**src/rtl/lcrc_pkg.sv**
```systemverilog
// Shared LCRC definitions for the receive checker and the transmit appender:
// polynomial, init value, status codes and the byte-wise CRC helpers.
package lcrc_pkg;

  localparam logic [31:0] LCRC_POLY = 32'h04C11DB7;
  localparam logic [31:0] LCRC_INIT = 32'h0000_0000;

  localparam logic [1:0] ST_OK    = 2'b00;
  localparam logic [1:0] ST_CRC   = 2'b01;
  localparam logic [1:0] ST_RUNT  = 2'b10;
  localparam logic [1:0] ST_FRAME = 2'b11;

  typedef enum logic [1:0] {
    S_IDLE,
    S_FILL,
    S_RUN,
    S_ABORT
  } chk_state_e;

  function automatic logic [7:0] bitrev8(input logic [7:0] b);
    logic [7:0] r;
    for (int i = 0; i < 8; i++) r[i] = b[7-i];
    return r;
  endfunction

  // Bytes enter LSB first into an MSB-shifting LFSR.
  function automatic logic [31:0] crc32_byte(input logic [31:0] crc, input logic [7:0] b);
    logic [31:0] c;
    logic        fb;
    c = crc;
    for (int i = 0; i < 8; i++) begin
      fb = c[31] ^ b[i];
      c  = {c[30:0], 1'b0} ^ (fb ? LCRC_POLY : 32'h0);
    end
    return c;
  endfunction

  function automatic logic [31:0] lcrc_field(input logic [31:0] crc);
    return {bitrev8(crc[31:24]), bitrev8(crc[23:16]), bitrev8(crc[15:8]), bitrev8(crc[7:0])};
  endfunction

endpackage

```
**src/rtl/lcrc_32_check_if.sv**
```systemverilog
// Byte-stream bus of the LCRC checker: input stream, payload output stream and status.
interface lcrc_32_check_if;
  logic       in_valid;
  logic       in_ready;
  logic [7:0] in_data;
  logic       in_sop;
  logic       in_eop;
  logic       out_valid;
  logic       out_ready;
  logic [7:0] out_data;
  logic       out_sop;
  logic       out_eop;
  logic       out_bad;
  logic       st_valid;
  logic [1:0] st_code;

  modport slave (
    input  in_valid, in_data, in_sop, in_eop, out_ready,
    output in_ready, out_valid, out_data, out_sop, out_eop, out_bad, st_valid, st_code
  );

  modport master (
    output in_valid, in_data, in_sop, in_eop, out_ready,
    input  in_ready, out_valid, out_data, out_sop, out_eop, out_bad, st_valid, st_code
  );
endinterface

```
**src/rtl/lcrc_32_delay4.sv**
```systemverilog
// Four-byte shift line holding the trailing LCRC candidate, with a fill count.
module lcrc_32_delay4 (
  input  logic        clk,
  input  logic        reset,
  input  logic        shift,
  input  logic        restart,
  input  logic        clear,
  input  logic [7:0]  din,
  output logic [7:0]  oldest,
  output logic [23:0] held,
  output logic [2:0]  count
);

  logic [31:0] line_q, line_d;
  logic [2:0]  count_q, count_d;

  // Newest byte sits in the low lane; clear only empties the count.
  always_comb begin
    line_d  = line_q;
    count_d = count_q;
    if (clear) begin
      count_d = 3'd0;
    end else if (shift) begin
      line_d = {line_q[23:0], din};
      if (restart) begin
        count_d = 3'd1;
      end else if (count_q != 3'd4) begin
        count_d = count_q + 3'd1;
      end
    end
  end

  always_ff @(posedge clk) begin
    if (reset) begin
      line_q  <= 32'h0;
      count_q <= 3'd0;
    end else begin
      line_q  <= line_d;
      count_q <= count_d;
    end
  end

  assign oldest = line_q[31:24];
  assign held   = line_q[23:0];
  assign count  = count_q;

endmodule

```
**src/rtl/lcrc_32_check.sv**
```systemverilog
// Receive-side LCRC checker: strips the 4-byte LCRC, forwards payload, reports status.
// Optional saturating ok/bad counters are enabled by defining LCRC_CHK_CNT_EN.
module lcrc_32_check
  import lcrc_pkg::*;
#(
  parameter int MIN_PAYLOAD = 1
) (
  input  logic clk,
  input  logic reset,
`ifdef LCRC_CHK_CNT_EN
  output logic [15:0] cnt_ok,
  output logic [15:0] cnt_bad,
`endif
  lcrc_32_check_if.slave bus
);

  chk_state_e  state_q, state_d;
  logic [31:0] crc_q, crc_d;
  logic [15:0] pay_cnt_q, pay_cnt_d;
  logic        out_valid_q, out_valid_d;
  logic [7:0]  out_data_q, out_data_d;
  logic        out_sop_q, out_sop_d;
  logic        out_eop_q, out_eop_d;
  logic        out_bad_q, out_bad_d;
  logic        st_valid_q, st_valid_d;
  logic [1:0]  st_code_q, st_code_d;

  logic        line_shift, line_restart, line_clear;
  logic [7:0]  line_oldest;
  logic [23:0] line_held;
  logic [2:0]  line_count;
  logic        slot_free, sop_stall, in_ready, accept, crc_ok, runt;
  logic [31:0] next_crc;

  lcrc_32_delay4 u_line (
    .clk     (clk),
    .reset   (reset),
    .shift   (line_shift),
    .restart (line_restart),
    .clear   (line_clear),
    .din     (bus.in_data),
    .oldest  (line_oldest),
    .held    (line_held),
    .count   (line_count)
  );

  // A new sop in RUN is refused so it can be replayed into IDLE after the abort beat.
  assign slot_free = !out_valid_q || bus.out_ready;
  assign sop_stall = (state_q == S_RUN) && bus.in_valid && bus.in_sop;
  assign in_ready  = !reset && (state_q != S_ABORT) && slot_free && !sop_stall;
  assign accept    = bus.in_valid && in_ready;
  assign next_crc  = crc32_byte(crc_q, line_oldest);
  assign crc_ok    = (lcrc_field(next_crc) == {line_held, bus.in_data});
  assign runt      = (int'(pay_cnt_q) + 1) < MIN_PAYLOAD;

  always_comb begin
    state_d      = state_q;
    crc_d        = crc_q;
    pay_cnt_d    = pay_cnt_q;
    out_valid_d  = out_valid_q && !bus.out_ready;
    out_data_d   = out_data_q;
    out_sop_d    = out_sop_q;
    out_eop_d    = out_eop_q;
    out_bad_d    = out_bad_q;
    st_valid_d   = 1'b0;
    st_code_d    = st_code_q;
    line_shift   = 1'b0;
    line_restart = 1'b0;
    line_clear   = 1'b0;

    case (state_q)
      S_IDLE: begin
        if (accept && bus.in_sop) begin
          crc_d     = LCRC_INIT;
          pay_cnt_d = 16'd0;
          if (bus.in_eop) begin
            st_valid_d = 1'b1;
            st_code_d  = ST_RUNT;
            line_clear = 1'b1;
          end else begin
            line_shift   = 1'b1;
            line_restart = 1'b1;
            state_d      = S_FILL;
          end
        end
      end
      S_FILL: begin
        if (accept) begin
          if (bus.in_sop) begin
            st_valid_d   = 1'b1;
            st_code_d    = ST_FRAME;
            line_shift   = 1'b1;
            line_restart = 1'b1;
            crc_d        = LCRC_INIT;
            pay_cnt_d    = 16'd0;
          end else if (bus.in_eop) begin
            st_valid_d = 1'b1;
            st_code_d  = ST_RUNT;
            line_clear = 1'b1;
            state_d    = S_IDLE;
          end else begin
            line_shift = 1'b1;
            if (line_count == 3'd3) state_d = S_RUN;
          end
        end
      end
      S_RUN: begin
        if (sop_stall && slot_free) begin
          out_valid_d = 1'b1;
          out_data_d  = 8'h00;
          out_sop_d   = 1'b0;
          out_eop_d   = 1'b1;
          out_bad_d   = 1'b1;
          st_valid_d  = 1'b1;
          st_code_d   = ST_FRAME;
          line_clear  = 1'b1;
          state_d     = S_ABORT;
        end else if (accept) begin
          line_shift  = 1'b1;
          crc_d       = next_crc;
          if (pay_cnt_q != 16'hFFFF) pay_cnt_d = pay_cnt_q + 16'd1;
          out_valid_d = 1'b1;
          out_data_d  = line_oldest;
          out_sop_d   = (pay_cnt_q == 16'd0);
          out_eop_d   = bus.in_eop;
          out_bad_d   = 1'b0;
          if (bus.in_eop) begin
            st_valid_d = 1'b1;
            line_clear = 1'b1;
            state_d    = S_IDLE;
            if (runt) begin
              out_bad_d = 1'b1;
              st_code_d = ST_RUNT;
            end else if (!crc_ok) begin
              out_bad_d = 1'b1;
              st_code_d = ST_CRC;
            end else begin
              st_code_d = ST_OK;
            end
          end
        end
      end
      S_ABORT: state_d = S_IDLE;
      default: state_d = S_IDLE;
    endcase
  end

  always_ff @(posedge clk) begin
    if (reset) begin
      state_q     <= S_IDLE;
      crc_q       <= LCRC_INIT;
      pay_cnt_q   <= 16'd0;
      out_valid_q <= 1'b0;
      out_data_q  <= 8'h00;
      out_sop_q   <= 1'b0;
      out_eop_q   <= 1'b0;
      out_bad_q   <= 1'b0;
      st_valid_q  <= 1'b0;
      st_code_q   <= ST_OK;
    end else begin
      state_q     <= state_d;
      crc_q       <= crc_d;
      pay_cnt_q   <= pay_cnt_d;
      out_valid_q <= out_valid_d;
      out_data_q  <= out_data_d;
      out_sop_q   <= out_sop_d;
      out_eop_q   <= out_eop_d;
      out_bad_q   <= out_bad_d;
      st_valid_q  <= st_valid_d;
      st_code_q   <= st_code_d;
    end
  end

  assign bus.in_ready  = in_ready;
  assign bus.out_valid = out_valid_q;
  assign bus.out_data  = out_data_q;
  assign bus.out_sop   = out_sop_q;
  assign bus.out_eop   = out_eop_q;
  assign bus.out_bad   = out_bad_q;
  assign bus.st_valid  = st_valid_q;
  assign bus.st_code   = st_code_q;

`ifdef LCRC_CHK_CNT_EN
  logic [15:0] cnt_ok_q, cnt_ok_d, cnt_bad_q, cnt_bad_d;

  always_comb begin
    cnt_ok_d  = cnt_ok_q;
    cnt_bad_d = cnt_bad_q;
    if (st_valid_q) begin
      if (st_code_q == ST_OK) begin
        if (cnt_ok_q != 16'hFFFF) cnt_ok_d = cnt_ok_q + 16'd1;
      end else begin
        if (cnt_bad_q != 16'hFFFF) cnt_bad_d = cnt_bad_q + 16'd1;
      end
    end
  end

  always_ff @(posedge clk) begin
    if (reset) begin
      cnt_ok_q  <= 16'd0;
      cnt_bad_q <= 16'd0;
    end else begin
      cnt_ok_q  <= cnt_ok_d;
      cnt_bad_q <= cnt_bad_d;
    end
  end

  assign cnt_ok  = cnt_ok_q;
  assign cnt_bad = cnt_bad_q;
`else
  // Counter-free build: status is reported only through st_valid/st_code.
`endif

endmodule
```
**src/flat_wrapper.sv**
```systemverilog
// flat-port wrapper written by rule: the top's interface ports become plain ports
module lcrc_32_check_flat import lcrc_pkg::*;
#(
  parameter int MIN_PAYLOAD = 1
)
  (clk, reset, bus_in_valid, bus_in_data, bus_in_sop, bus_in_eop, bus_out_ready, bus_in_ready, bus_out_valid, bus_out_data, bus_out_sop, bus_out_eop, bus_out_bad, bus_st_valid, bus_st_code);
  lcrc_32_check_if bus_i ();
  input  logic clk;
  input  logic reset;
  input wire logic [$bits(bus_i.in_valid)-1:0] bus_in_valid;
  input wire logic [$bits(bus_i.in_data)-1:0] bus_in_data;
  input wire logic [$bits(bus_i.in_sop)-1:0] bus_in_sop;
  input wire logic [$bits(bus_i.in_eop)-1:0] bus_in_eop;
  input wire logic [$bits(bus_i.out_ready)-1:0] bus_out_ready;
  output wire logic [$bits(bus_i.in_ready)-1:0] bus_in_ready;
  output wire logic [$bits(bus_i.out_valid)-1:0] bus_out_valid;
  output wire logic [$bits(bus_i.out_data)-1:0] bus_out_data;
  output wire logic [$bits(bus_i.out_sop)-1:0] bus_out_sop;
  output wire logic [$bits(bus_i.out_eop)-1:0] bus_out_eop;
  output wire logic [$bits(bus_i.out_bad)-1:0] bus_out_bad;
  output wire logic [$bits(bus_i.st_valid)-1:0] bus_st_valid;
  output wire logic [$bits(bus_i.st_code)-1:0] bus_st_code;
  assign bus_i.in_valid = bus_in_valid;
  assign bus_i.in_data = bus_in_data;
  assign bus_i.in_sop = bus_in_sop;
  assign bus_i.in_eop = bus_in_eop;
  assign bus_i.out_ready = bus_out_ready;
  assign bus_in_ready = bus_i.in_ready;
  assign bus_out_valid = bus_i.out_valid;
  assign bus_out_data = bus_i.out_data;
  assign bus_out_sop = bus_i.out_sop;
  assign bus_out_eop = bus_i.out_eop;
  assign bus_out_bad = bus_i.out_bad;
  assign bus_st_valid = bus_i.st_valid;
  assign bus_st_code = bus_i.st_code;
  lcrc_32_check #(.MIN_PAYLOAD(MIN_PAYLOAD)) u_core (.clk(clk), .reset(reset), .bus(bus_i));
endmodule
```
**config.mk**
```make
export PLATFORM = ihp-sg13g2
export DESIGN_NAME = lcrc_32_check_flat
export DESIGN_NICKNAME = d
export VERILOG_FILES = /design/src/rtl/lcrc_pkg.sv /design/src/rtl/lcrc_32_check_if.sv /design/src/rtl/lcrc_32_delay4.sv /design/src/rtl/lcrc_32_check.sv /design/src/flat_wrapper.sv
export SDC_FILE = /design/constraint.sdc
export NUM_CORES = 1
export LEC_CHECK = 0
export BUFFER_PORTS_ARGS = -buffer_cell sg13g2_buf_2
export CORE_UTILIZATION = 57
export CTS_BUF_LIST = sg13g2_buf_4
export DETAILED_ROUTE_END_ITERATION = 10
export GPL_TIMING_DRIVEN = 0
export PLACE_DENSITY = 0.88
export SLEW_MARGIN = 10
export SYNTH_ARGS = -nofsm -noshare
export SYNTH_HDL_FRONTEND = slang
export SYNTH_SLANG_ARGS = --single-unit
```
**constraint.sdc**
```tcl
create_clock -name clk -period 1.6 [get_ports clk]
set_input_delay 0.24 -clock clk [delete_from_list [all_inputs] [get_ports clk]]
set_output_delay 0.24 -clock clk [all_outputs]
set_load 0.01 [all_outputs]
```
# Yosys cells after proc, flatten, opt, wreduce, memory -nomap -nowiden
# Cells that the tools add are included.
[classes] n_shift=0 order_cmp=1 multipliers=0 bitwise_logic=17 n_mux=77 div_mod_pow=0 reduce_logical=27 eq_ne=19 addsub=3
[op_table] operator="32-bit XOR" count=8
[op_table] operator="27-bit 2-to-1 mux" count=8
[op_table] operator="32-bit 2-to-1 mux" count=5
[op_table] operator="16-bit 2-to-1 mux" count=6
[op_table] operator="32-bit one-hot mux with 3 select lines" count=1
[op_table] operator="16-bit one-hot mux with 3 select lines" count=1
[op_table] operator="2-bit 2-to-1 mux" count=17
[op_table] operator="32-bit == test" count=1
[op_table] operator="32-bit by 2-bit less-than comparator with 1-bit output (second input constant)" count=1
[op_table] operator="1-bit 2-to-1 mux" count=29
[op_table] operator="16-bit by 1-bit adder with 17-bit output (second input constant)" count=1
[op_table] operator="16-bit by 1-bit adder with 16-bit output (second input constant)" count=1
[op_table] operator="16-bit zero test" count=1
[op_table] operator="8-bit 2-to-1 mux" count=2
[op_table] operator="16-bit != test (second input constant)" count=1
[op_table] operator="7-bit AND reduction" count=2
[op_table] operator="2-bit != test (second input constant)" count=6
[op_table] operator="1-bit logical AND" count=9
[op_table] operator="1-bit one-hot mux with 3 select lines" count=3
[op_table] operator="2-bit one-hot mux with 4 select lines" count=1
[op_table] operator="1-bit XOR" count=8
[op_table] operator="3-bit 2-to-1 mux" count=2
[op_table] operator="2-bit by 1-bit != test with 1-bit output (second input constant)" count=3
[op_table] operator="3-bit by 2-bit != test with 1-bit output (second input constant)" count=2
[op_table] operator="other kinds (17)" count=25
[totals] elab_cells=156 latchBits=0 memories=0 mem_bits_ro=0 mem_bits_rw=0 reg_bits=100 inputBits=14 output_inout_bits=16

# Depth between registers and ports, before layout
# Gate-level depths: netlist (run 1).
[logic_depth] depth_word=31 ltp_mapped=13 mapped_depth_nobuf=8

# Modules after synthesis
# A second synthesis (run 1) with hierarchy kept.
[hier_totals] hier_cells=674 hier_area_um2=10903.1
[modules_own_cells] module="lcrc_32_check" instances=1 seq_area_each_um2=3184.3 area_each_um2=7833.2 cells_each=513
[modules_own_cells] module="lcrc_32_delay4" instances=1 seq_area_each_um2=1714.6 area_each_um2=3070.0 cells_each=161

# Worst setup path after synthesis (run 1)
# No wires, ideal clock.
[synth_timing] kind="reg-to-reg" start="register u_core.u_line.line_q[29]" end="register u_core.st_code_q[0], in the netlist u_core.bus.st_code[0]" slack_ps=-164 path_buffers=1 path_stages_with_launch=10 required_time_ps=1472 setup_ps=128 t_arrival_ps=1636 path_cell_list="dfrbpq_1 -> xnor2_1 -> buf_2 -> xnor2_1 -> xor2_1 -> xnor2_1 -> mux2_1 -> a221oi_1 -> and4_1 -> a21oi_1"
[synth_between] elab_chain_cells=12
[synth_rtl] item="start: declaration" line_no="lcrc_32_delay4.sv:14" rtl="logic [31:0] line_q, line_d;"
[synth_rtl] item="start signal: assignment" line_no="lcrc_32_delay4.sv:38" rtl="line_q <= line_d;"
[synth_rtl] item="1-bit XOR" line_no="lcrc_pkg.sv:32" rtl="fb = c[31] ^ b[i];"
[synth_rtl] item="27-bit 2-to-1 mux" line_no="lcrc_pkg.sv:33" rtl="c = {c[30:0], 1'b0} ^ (fb ? LCRC_POLY : 32'h0);"
[synth_rtl] item="32-bit XOR (3 in series)" line_no="lcrc_pkg.sv:33"
[synth_rtl] item="32-bit == test" line_no="lcrc_32_check.sv:53" rtl="assign crc_ok = (lcrc_field(next_crc) == {line_held, bus.in_data});"
[synth_rtl] item="1-bit 2-to-1 mux" line_no="lcrc_32_check.sv:134" rtl="end else if (!crc_ok) begin"
[synth_rtl] item="2-bit 2-to-1 mux" line_no="lcrc_32_check.sv:131" rtl="if (runt) begin"
[synth_rtl] item="2-bit 2-to-1 mux" line_no="lcrc_32_check.sv:127" rtl="if (bus.in_eop) begin"
[synth_rtl] item="2-bit 2-to-1 mux" line_no="lcrc_32_check.sv:118" rtl="end else if (accept) begin"
[synth_rtl] item="2-bit 2-to-1 mux" line_no="lcrc_32_check.sv:108" rtl="if (sop_stall && slot_free) begin"
[synth_rtl] item="2-bit one-hot mux with 3 select lines" line_no="lcrc_32_check.sv:71" rtl="case (state_q)"
[synth_rtl] item="end signal: assignment" line_no="lcrc_32_check.sv:170" rtl="st_code_q <= st_code_d;"
[synth_rtl] item="end: declaration" line_no="lcrc_32_check.sv:26" rtl="logic [1:0] st_code_q, st_code_d;"
# No other way between the ends. The select of a mux whose other input is x is not followed.
# A chain may end at the register's enable or synchronous reset.

# Worst setup path in the final report (run 1)
[layout_timing] start="register u_core.u_line.line_q[26]" end="register u_core.st_code_q[0], in the netlist u_core.bus.st_code[0]"
[layout_between] elab_chain_cells=15
[layout_rtl] item="1-bit XOR" line_no="lcrc_pkg.sv:32"
[layout_rtl] item="27-bit 2-to-1 mux" line_no="lcrc_pkg.sv:33"
[layout_rtl] item="32-bit XOR (6 in series)" line_no="lcrc_pkg.sv:33"
[layout_rtl] item="32-bit == test" line_no="lcrc_32_check.sv:53"
[layout_rtl] item="1-bit 2-to-1 mux" line_no="lcrc_32_check.sv:134"
[layout_rtl] item="2-bit 2-to-1 mux" line_no="lcrc_32_check.sv:131"
[layout_rtl] item="2-bit 2-to-1 mux" line_no="lcrc_32_check.sv:127"
[layout_rtl] item="2-bit 2-to-1 mux" line_no="lcrc_32_check.sv:118"
[layout_rtl] item="2-bit 2-to-1 mux" line_no="lcrc_32_check.sv:108"
[layout_rtl] item="2-bit one-hot mux with 3 select lines" line_no="lcrc_32_check.sv:71"
# No other way between the ends. The select of a mux whose other input is x is not followed.

==> impl_metrics.py, run 1 <==
metrics = {
    "status": {
        "status": "finished with violations",
        "violations": "fanout limit, setup timing",
    },
    "setup_path": {
        "required_ns": 1.79,
        "start_kind": "flop",
        "crit_fanout": 7,
        "path_class": "flop to flop",
        "worstPathArrival_ns": 2.15,
        "worstSetupEndpointType": "flop",
    },
    "cts": {
        "cts_tree": "built",
        "path_clk_slew_ns": 0.07,
        "cts-root-buf": "buf_4",
        "htree_levels": 4,
        "numCtsBuffers": 17,
        "clock_sinks": 100,
        "clk_latency_ns": 0.32,
        "clk_path_buf_depth": 2,
    },
    "power_and_ir_drop": {
        "clkPwrFrac_pct": 22.6,
        "power_switching_mw": 0.803,
        "p_leak_nw": 401,
        "vdd_drop_max_mv": 4.70,
        "pwr-share-comb_pct": 5.0,
        "pwr-share-seq_pct": 72.3,
        "power_mw": 4.67,
        "p_int_mw": 3.86,
        "p_per_area_nw_per_um2": 328,
        "p_sw_share_pct": 17.2,
    },
    "layout": {
        "n_antenna_cell": 0,
        "fin_cells": 1011,
        "layout-drive-gt1-share_pct": 22.7,
        "syn2layout_area_growth_pct": 30.1,
        "fin_nets": 1012,
    },
    "placed_design": {
        "globalplace.congestion": 0.483,
        "place_hpwl_microns": 17300,
        "place_inst": 869,
        "port_buffers": 26,
    },
    "yosys": {
        "yosysTopAreaCellShare_pct": 44.7,
        "synth_flop_cell": "dfrbpq_1",
        "ys_types": 32,
        "ys_warn_count": 1,
        "ys_seq_area_share_pct": 44.7,
        "yosys-top-cells-count": "nand2_1 (115), a21oi_1 (101), dfrbpq_1 (100), xnor2_1 (95), nand3_1 (53)",
        "synth_most_common_cell": "nand2_1",
        "syn_inst": 708,
        "yosys-top-cells-area": "dfrbpq_1 (45%), xnor2_1 (13%), a21oi_1 (8.4%)",
        "synth_area_sq_um": 10900,
        "post-synth-top-area-cell": "dfrbpq_1",
        "synth-seq-cells": 100,
        "syn_area_per_cell_sq_um": 15.5,
    },
    "job": {
        "maxCapViolations": 0,
    },
    "floorplan": {
        "die_x_microns": 174,
        "core_area_sq_um": 18800,
        "initial_utilization_pct": 58.2,
        "ios": 30,
        "die_y_microns": 174,
        "taps": 0,
        "dieArea_sq_um": 30100,
        "rows": 36,
    },
    "routing": {
        "routedWlPerCell_microns": 31.6,
        "route.metal4.wl_microns": 5670,
        "drt-initial-drc-count": 739,
        "dr.pass1.iters": 5,
        "via_per_inst": 6.89,
        "num_vias": 6961,
        "antenna_left": 0,
        "wl_microns": 32000,
        "drc": 0,
        "wl_metal2_microns": 13900,
        "route.metal3.wl_microns": 12200,
    },
    "sta": {
        "min_period_over_period_pct": 123,
        "drv_slew": 0,
        "skew_ns": 0.0175,
        "clock.fmax_ghz": 0.510,
        "tightest_slew_ns": 0.353,
        "rsz0062_at_grt": "yes",
        "setup_violations": 35,
        "setup_ws_ns": -0.362,
        "drv_fanout": 1,
        "hold_violations": 0,
        "max_slew_margin_pct": 85.9,
        "min_period_ns": 1.96,
    },
    "grt": {
        "antenna_found_initial": 0,
        "grt_pass1_vias": 5864,
        "grt_first_pass_wirelength_microns": 39700,
        "grt_max_degree": 17,
        "grt.overflow.total": 0,
        "grt_usage_pct": 11.4,
    },
    "hold_path": {
        "holdCritPathClass": "primary input to flop",
    },
}
## per-layer routing
metal	GRT usage (%)	part of all wire (%)	vias to the layer above
Metal3	16.4	38	759
Metal1	-	-	2967
Metal2	30.2	43	3194
Metal5	0.0231	0.76	-
Metal4	1.02	18	41
## sequential cells by signal, summed over array words and instances (netlist names)
register,cells
u_core.bus.out_bad,1
u_core.bus.out_eop,1
u_core.u_line.line_q,32
u_core.bus.out_data,8
u_core.state_q,2
u_core.bus.st_valid,1
u_core.bus.out_valid,1
u_core.crc_q,32
u_core.u_line.count,3
u_core.bus.out_sop,1
u_core.bus.st_code,2
u_core.pay_cnt_q,16
## placed cells by master, fill, tap and decap left out, drive strengths merged
cell    netlist  layout
or2           6       6
nor2b         7       7
inv          11      26
or3           1       1
a21oi       101     101
nand3b        6       6
nand2b       13      13
tiehi         1     100
nand3        53      53
o21ai        24      24
xor2         20      20
nand2       115     115
and2          6       6
nor2         32      32
nor3          9       9
nand4        12      12
a22oi        14      14
buf          54     243
dfrbpq      100     100
mux2          6       6
and4          5       5
nor4         10      10
a221oi        1       1
xnor2        95      95
a21o          4       4
and3          2       2
## worst paths after layout
kind | startpoint | end | slack [ns] | depth (start not counted)
worst max-delay path | u_core.u_line.line_q[26] | u_core.bus.st_code[0] | -0.36 | 11
worst min-delay path | bus_in_data[1] | u_core.u_line.line_q[1] | 0.11 | 3
worst max register to register | u_core.u_line.line_q[26] | u_core.bus.st_code[0] | -0.36 | 11
worst min register to register | u_core.bus.out_data[7] | u_core.bus.out_data[7] | 0.32 | 2
## layout make-up
class,instances,area (sq um)
Clock inverter,15,81.6
Buffer,53,653
Fill cell,676,4570
Clock buffer,17,247
Sequential cell,100,4920
Multi-Input combinational cell,542,5940
Timing Repair Buffer,173,1610
Inverter,11,61.7
Tie cell,100,726
## per-stage QoR
step	cell area [sq um]	setup slack (ns)	hold WS (ns)	util, %	setup TNS [ns]
after floorplan	11700	-0.127	0.275	-	-0.242
after global placement	12000	-0.576	0.292	63.6	-22.28
after detailed placement	12200	-0.720	0.296	64.9	-42.67
after CTS	13300	-0.194	0.105	71.0	-0.376
after global routing	14200	-0.424	0.0811	75.7	-6.92
final	14200	-0.362	0.115	75.7	-3.49
## power by group through the flow
stage | Clock, mW | Sequential [mW] | Combinational [mW]
global placement | 0 | 3.43 | 0.147
detailed placement | 0 | 3.43 | 0.160
CTS | 1.02 | 3.38 | 0.178
global route | 1.14 | 3.37 | 0.249
finish | 1.06 | 3.38 | 0.235
floorplan | 0 | 3.43 | 0.105
## cell families (layout without fill, tap and decap cells)
family,after synthesis,in the layout,share of synthesized area [%]
buf+inv,65,269,5.02
other cells,1,100,0.0663
simple gates,277,277,21.6
compound gates,144,144,12.3
flops,100,100,44.7
xor+xnor,115,115,15.2
mux,6,6,0.994
## worst max-delay path: stages, from the launching register on
cell and delay, ns:
dfrbpq_1 0.23, xnor2_1 0.15, buf_2 0.19, xnor2_1 0.15
buf_8 0.13, xnor2_1 0.19, nand2_1 0.13, mux2_1 0.14
a221oi_1 0.17, buf_2 0.14, and4_1 0.17, a21oi_2 0.06
## what timing repair did
action | in CTS | in global routing
gates resized for setup | 54 | 138
pin swaps | 41 | 62
hold buffers | 0 | 0
setup buffers | 80 | 67
endpoints found under the setup margin | 89 | 81
Note: power is estimated with default switching activity, not from simulation.
==> run 2, diff against run 1 <==
Settings changed: ABC_AREA set to 1, CELL_PAD_IN_SITES_DETAIL_PLACEMENT set to 2, CELL_PAD_IN_SITES_GLOBAL_PLACEMENT set to 2, CORE_UTILIZATION 57 to 36, CTS_BUF_LIST sg13g2_buf_4 to unset, PLACE_DENSITY 0.88 to 0.86.
==> impl_metrics.py, run 2 <==
metrics = {
    "status": {
        "status": "finished with violations",
        "violations": "fanout limit, setup timing",
    },
    "layout": {
        "post-route-util_pct": 56.1,
        "final-seq-area_sq_um": 4920,
        "final_cell_mix": "buf_1 (206), nand2_1 (113), tiehi (100)",
        "num-fill-cells": 1919,
        "fin_area_sq_um": 17200,
        "largestRegisters": "u_core.crc_q (32), u_core.u_line.line_q (32), u_core.pay_cnt_q (16)",
        "syn2layout_area_growth_pct": 52.7,
        "n_antenna_cell": 0,
        "multi_input_area_sq_um": 6020,
        "layout_commonest_cell": "buf_1",
        "fin_nets": 1233,
        "layout-drive-gt1-share_pct": 25.1,
    },
    "floorplan": {
        "taps": 0,
        "dieArea_sq_um": 45000,
        "rows": 46,
        "die_x_microns": 212,
        "ios": 30,
        "die_y_microns": 212,
        "core_area_sq_um": 30700,
        "initial_utilization_pct": 36.7,
    },
    "grt": {
        "grt_max_degree": 17,
        "grt_first_pass_wirelength_microns": 64300,
        "grt_usage_pct": 13.2,
        "grt_pass1_vias": 7611,
        "antenna_found_initial": 0,
        "grt.overflow.total": 0,
    },
    "yosys": {
        "yosys-top-cells-count": "nand2_1 (164), dfrbpq_1 (100), inv_1 (79), a21oi_1 (71), xnor2_1 (66)",
        "syn_area_per_cell_sq_um": 14.0,
        "synth_most_common_cell": "nand2_1",
        "synth_area_sq_um": 11300,
        "synth_flop_cell": "dfrbpq_1",
        "yosys-top-cells-area": "dfrbpq_1 (43%), nand2_1 (11%), xnor2_1 (8.5%)",
        "yosysTopAreaCellShare_pct": 43.4,
        "synth-seq-cells": 100,
        "ys_warn_count": 1,
        "post-synth-top-area-cell": "dfrbpq_1",
        "ys_seq_area_share_pct": 43.4,
        "ys_types": 30,
        "syn_inst": 806,
    },
    "hold_path": {
        "holdCritPathClass": "primary input to flop",
        "holdPathStages": 3,
    },
    "routing": {
        "route.metal3.wl_microns": 19800,
        "dr.pass1.iters": 4,
        "num_vias": 8337,
        "wl_metal2_microns": 28200,
        "route.metal4.wl_microns": 6330,
        "via_per_inst": 6.78,
        "routedWlPerCell_microns": 44.3,
        "wl_microns": 54400,
        "antenna_left": 0,
        "drt-initial-drc-count": 740,
        "drc": 0,
    },
    "setup_path": {
        "required_ns": 1.78,
        "crit_fanout": 8,
        "path_class": "flop to flop",
        "worstSetupEndpointType": "flop",
        "worstPathArrival_ns": 2.42,
        "start_kind": "flop",
        "rr_worst_depth": 17,
    },
    "sta": {
        "skew_ns": 0.0101,
        "tightest_slew_ns": 0.340,
        "drv_fanout": 1,
        "drv_slew": 0,
        "min_period_ns": 2.24,
        "max_slew_margin_pct": 86.4,
        "setup_ws_ns": -0.644,
        "min_period_over_period_pct": 140,
        "timing.hold.ws_ns": 0.204,
        "clock.fmax_ghz": 0.446,
        "hold_violations": 0,
        "setup_violations": 100,
        "rsz0062_at_grt": "yes",
    },
    "cts": {
        "numCtsBuffers": 17,
        "cts_tree": "built",
        "path_clk_slew_ns": 0.03,
        "cts-root-buf": "buf_8",
        "clk_latency_ns": 0.32,
        "clock_sinks": 100,
        "htree_levels": 4,
        "hold_buffers": 0,
        "clk_path_buf_depth": 2,
    },
    "power_and_ir_drop": {
        "p_per_area_nw_per_um2": 418,
        "vdd_drop_max_mv": 13.3,
        "p_leak_nw": 955,
    },
    "placed_design": {
        "port_buffers": 27,
        "place_hpwl_microns": 24800,
        "place_area_sq_um": 12500,
        "place_ws_ns": -0.912,
        "globalplace.congestion": 0.450,
    },
    "job": {
        "maxCapViolations": 0,
    },
}
==> run 2: cell types whose count changed after synthesis, sizes merged, moves of 8 or more <==
cell and change:
a22oi +15, o21ai +24, buf -17, a21oi -20, nand4 -8, xnor2 -29
inv +68, nor2 +32, nand2 +66
==> run 2: worst paths after layout <==
kind | slack [ns] | start | endpoint
worst max-delay path | -0.64 | u_core.pay_cnt_q[2] | u_core.pay_cnt_q[14]
worst min-delay path | 0.20 | bus_in_data[5] | u_core.u_line.line_q[5]
worst min register to register | 0.32 | u_core.bus.out_data[2] | u_core.bus.out_data[2]
worst max register to register | -0.64 | u_core.pay_cnt_q[2] | u_core.pay_cnt_q[14]
==> run 2: worst max-delay path: stages (launching register included) <==
cell      delay, ns
dfrbpq_2       0.21
nand3_1        0.15
nor2_2         0.15
nand2_2        0.11
nor2_2         0.09
nand2_2        0.09
nor3_2         0.13
nand2_2        0.10
nor2b_2        0.10
nand2_2        0.08
nor3_2         0.17
nand3_1        0.18
nand2_2        0.13
nand2_2        0.12
buf_8          0.11
buf_16         0.08
nand2_2        0.04
a21oi_2        0.07
==> run 2: what timing repair did <==
item / 4_1_cts / 5_1_grt
endpoints found under the setup margin: 96 / 96
resized for setup: 174 / 167
pin swaps: 60 / 81
setup buffers: 188 / 87
==> run 2: cell families after synthesis <==
| logic type | after synthesis | synth area share (%) |
|---|---|---|
| other | 1 | 0.0643 |
| buffers and inverters | 118 | 7.38 |
| AND/OR/NAND/NOR | 348 | 25.1 |
| AO/OA/AOI/OAI | 159 | 13.8 |
| XOR/XNOR | 80 | 10.3 |
| flip-flops | 100 | 43.4 |
==> run 2: metrics by stage <==
stage | instances | power (mW) | TNS [ns]
after floorplan | 905 | 4.01 | -0.809
after global placement | 932 | 4.21 | -27.51
after detailed placement | 965 | 4.26 | -53.77
after CTS | 1170 | 6.82 | -10.04
after global routing | 1229 | 7.38 | -40.98
final | 1229 | 7.20 | -32.65
==> run 2: area by class of cell <==
class                      instances  area share, %
multi-input combinational        587           34.9
sequential                       100           28.6
timing repair buffer             301           20.8
clock buffer                      17           4.35
tie                              100           4.21
buffer                            33           4.00
inverter                          79           2.74
clock inverter                    12          0.379
==> run 2: power by group <==
group / switching [mW] / internal (mW) / total [mW]
Clock: 0.925 / 1.53 / 2.45
Combinational: 0.783 / 0.474 / 1.26
Sequential: 0.0401 / 3.45 / 3.49
==> run 2: layer usage <==
layer / up-vias / part of all wire (%) / global-route usage [%]
Metal1: 3448 / - / -
Metal5: - / 0.10 / 0
Metal4: 8 / 12 / 2.01
Metal2: 4264 / 52 / 36.4
Metal3: 617 / 36 / 16.8
==> run 3, diff against run 2 <==
Settings changed: CORE_MARGIN set to 20, TNS_END_PERCENT set to 1.
==> impl_metrics.py, run 3 (same netlist as run 2, synthesis figures left out) <==
metrics = {
    "placed_design": {
        "place_hpwl_microns": 24900,
        "port_buffers": 27,
        "place_inst": 965,
        "globalplace.congestion": 0.501,
        "place_area_sq_um": 12500,
    },
    "setup_path": {
        "crit_family": "buffers and inverters",
        "crit_chain": "inv_4 -> o21ai_1 -> nor3_2 -> buf_1 -> buf_1 -> buf_1 -> buf_1 -> buf_1 -> buf_1 -> buf_1 -> buf_1 -> buf_1 -> buf_1 -> buf_1 -> buf_1 -> buf_1 -> buf_2",
        "worstPathArrival_ns": 1.94,
        "path_class": "flop to primary output",
        "cp_slowest_stage_delay_ns": 0.20,
        "crit_fanout": 3,
        "worstSetupEndpointType": "primary output",
        "slowest_stage": "dfrbpq_2",
        "start_kind": "flop",
        "required_ns": 1.36,
        "cpMostUsedCell": "buf_1",
        "critPathBufInv": 15,
    },
    "status": {
        "status": "finished with violations",
        "violations": "fanout limit, setup timing",
    },
    "power_and_ir_drop": {
        "vdd_drop_max_mv": 16.3,
        "p_leak_nw": 1040,
        "p_per_area_nw_per_um2": 462,
    },
    "cts": {
        "htree_levels": 4,
        "path_clk_slew_ns": 0.03,
        "cts-root-buf": "buf_8",
        "clock_sinks": 100,
        "numCtsBuffers": 17,
        "clk_latency_ns": 0.31,
        "hold_buffers": 0,
        "cts_tree": "built",
        "clk_path_buf_depth": 2,
    },
    "floorplan": {
        "taps": 0,
        "ios": 30,
        "core_area_sq_um": 30700,
        "die_y_microns": 217,
        "dieArea_sq_um": 47100,
        "die_x_microns": 217,
        "rows": 46,
        "initial_utilization_pct": 36.7,
    },
    "job": {
        "maxCapViolations": 0,
    },
    "routing": {
        "wl_metal2_microns": 24100,
        "via_per_inst": 6.65,
        "num_vias": 7379,
        "route.metal4.wl_microns": 3850,
        "dr.pass1.iters": 4,
        "drc": 0,
        "route.metal3.wl_microns": 17400,
        "routedWlPerCell_microns": 40.9,
        "wl_microns": 45300,
        "antenna_left": 0,
        "drt-initial-drc-count": 495,
    },
    "layout": {
        "final_cell_mix": "nand2_1 (126), buf_1 (119), tiehi (100)",
        "largestRegisters": "u_core.crc_q (32), u_core.u_line.line_q (32), u_core.pay_cnt_q (16)",
        "fin_area_sq_um": 15300,
        "syn2layout_area_growth_pct": 35.8,
        "n_antenna_cell": 0,
        "fin_nets": 1113,
        "fin_cells": 1109,
        "layout_commonest_cell": "nand2_1",
        "layout-drive-gt1-share_pct": 19.5,
    },
    "sta": {
        "drv_slew": 0,
        "max_slew_margin_pct": 86.3,
        "clock.fmax_ghz": 0.460,
        "drv_fanout": 1,
        "skew_ns": 0.00609,
        "setup_ws_ns": -0.575,
        "rsz0062_at_grt": "yes",
        "tightest_slew_ns": 0.343,
        "min_period_ns": 2.18,
        "setup_violations": 91,
        "hold_violations": 0,
        "min_period_over_period_pct": 136,
    },
    "grt": {
        "grt_first_pass_wirelength_microns": 58300,
        "grt_pass1_vias": 7073,
        "antenna_found_initial": 0,
        "grt_usage_pct": 11.2,
        "grt_max_degree": 17,
        "grt.overflow.total": 0,
    },
    "hold_path": {
        "holdCritPathClass": "primary input to flop",
    },
}
==> run 3: changes by cell type in the layout (fill, tap and decap cells not counted), sizes merged <==
cell / delta
buf: -120
==> run 3: power breakdown <==
group | internal (mW) | switching, mW
clock network | 1.52 | 0.923
registers | 3.45 | 0.0397
logic | 0.402 | 0.731
==> run 3: metrics by stage <==
step                hold slack (ns)  util (%)  total power, mW  setup TNS (ns)  setup slack [ns]
floorplan                     0.275         -             4.01           -1.30           -0.0801
finish                        0.171      49.9             7.07          -23.89            -0.575
global route                  0.147      49.9             7.24          -32.83            -0.662
CTS                           0.134      47.8             6.78           -8.56            -0.242
global placement              0.298      39.9             4.21          -32.18            -0.695
detailed placement            0.306      40.7             4.25          -59.09            -0.971
==> run 3: routing by layer <==
metal	track usage, %	vias up	share of wire [%]
Metal1	-	3203	-
Metal2	29.9	3732	53
Metal3	15.5	440	38
Metal4	1.12	4	8.5
Metal5	0	-	0.077
==> run 3: worst reg2reg max path, stage delays in order, from the launching register on <==
cell	delay, ns
dfrbpq_2	0.20
inv_4	0.04
o21ai_1	0.13
nor3_2	0.18
nand2_2	0.14
nor2_2	0.24
a21oi_2	0.17
o21ai_1	0.11
inv_2	0.07
nand2_2	0.04
nand2b_1	0.09
buf_8	0.09
buf_16	0.08
buf_16	0.07
buf_16	0.07
o21ai_1	0.09
a21oi_1	0.17
==> run 3: timing repair <==
item / in CTS / in global routing
pin swaps: 41 / 34
resized for setup: 135 / 60
setup buffers: 85 / 31
setup endpoints to repair: 98 / 96
==> run 3: cell type report <==
class / instances / area, sq um
buffer: 38 / 631
multi-input combinational: 587 / 5780
clock inverter: 12 / 65.3
tie: 100 / 726
fill: 1981 / 15400
timing repair buffer: 176 / 2000
sequential: 100 / 4920
clock buffer: 17 / 749
inverter: 79 / 450
==> run 3: worst paths after layout <==
kind | from | endpoint | cells past startpoint | slack, ns
worst max register to register | u_core.state_q[0] | u_core.u_line.line_q[9] | 16 | -0.57
worst min register to register | u_core.pay_cnt_q[8] | u_core.pay_cnt_q[8] | 2 | 0.31
worst min-delay path | bus_out_ready | u_core.bus.out_valid | 4 | 0.17
worst max-delay path | u_core.state_q[0] | bus_in_ready | 17 | -0.58
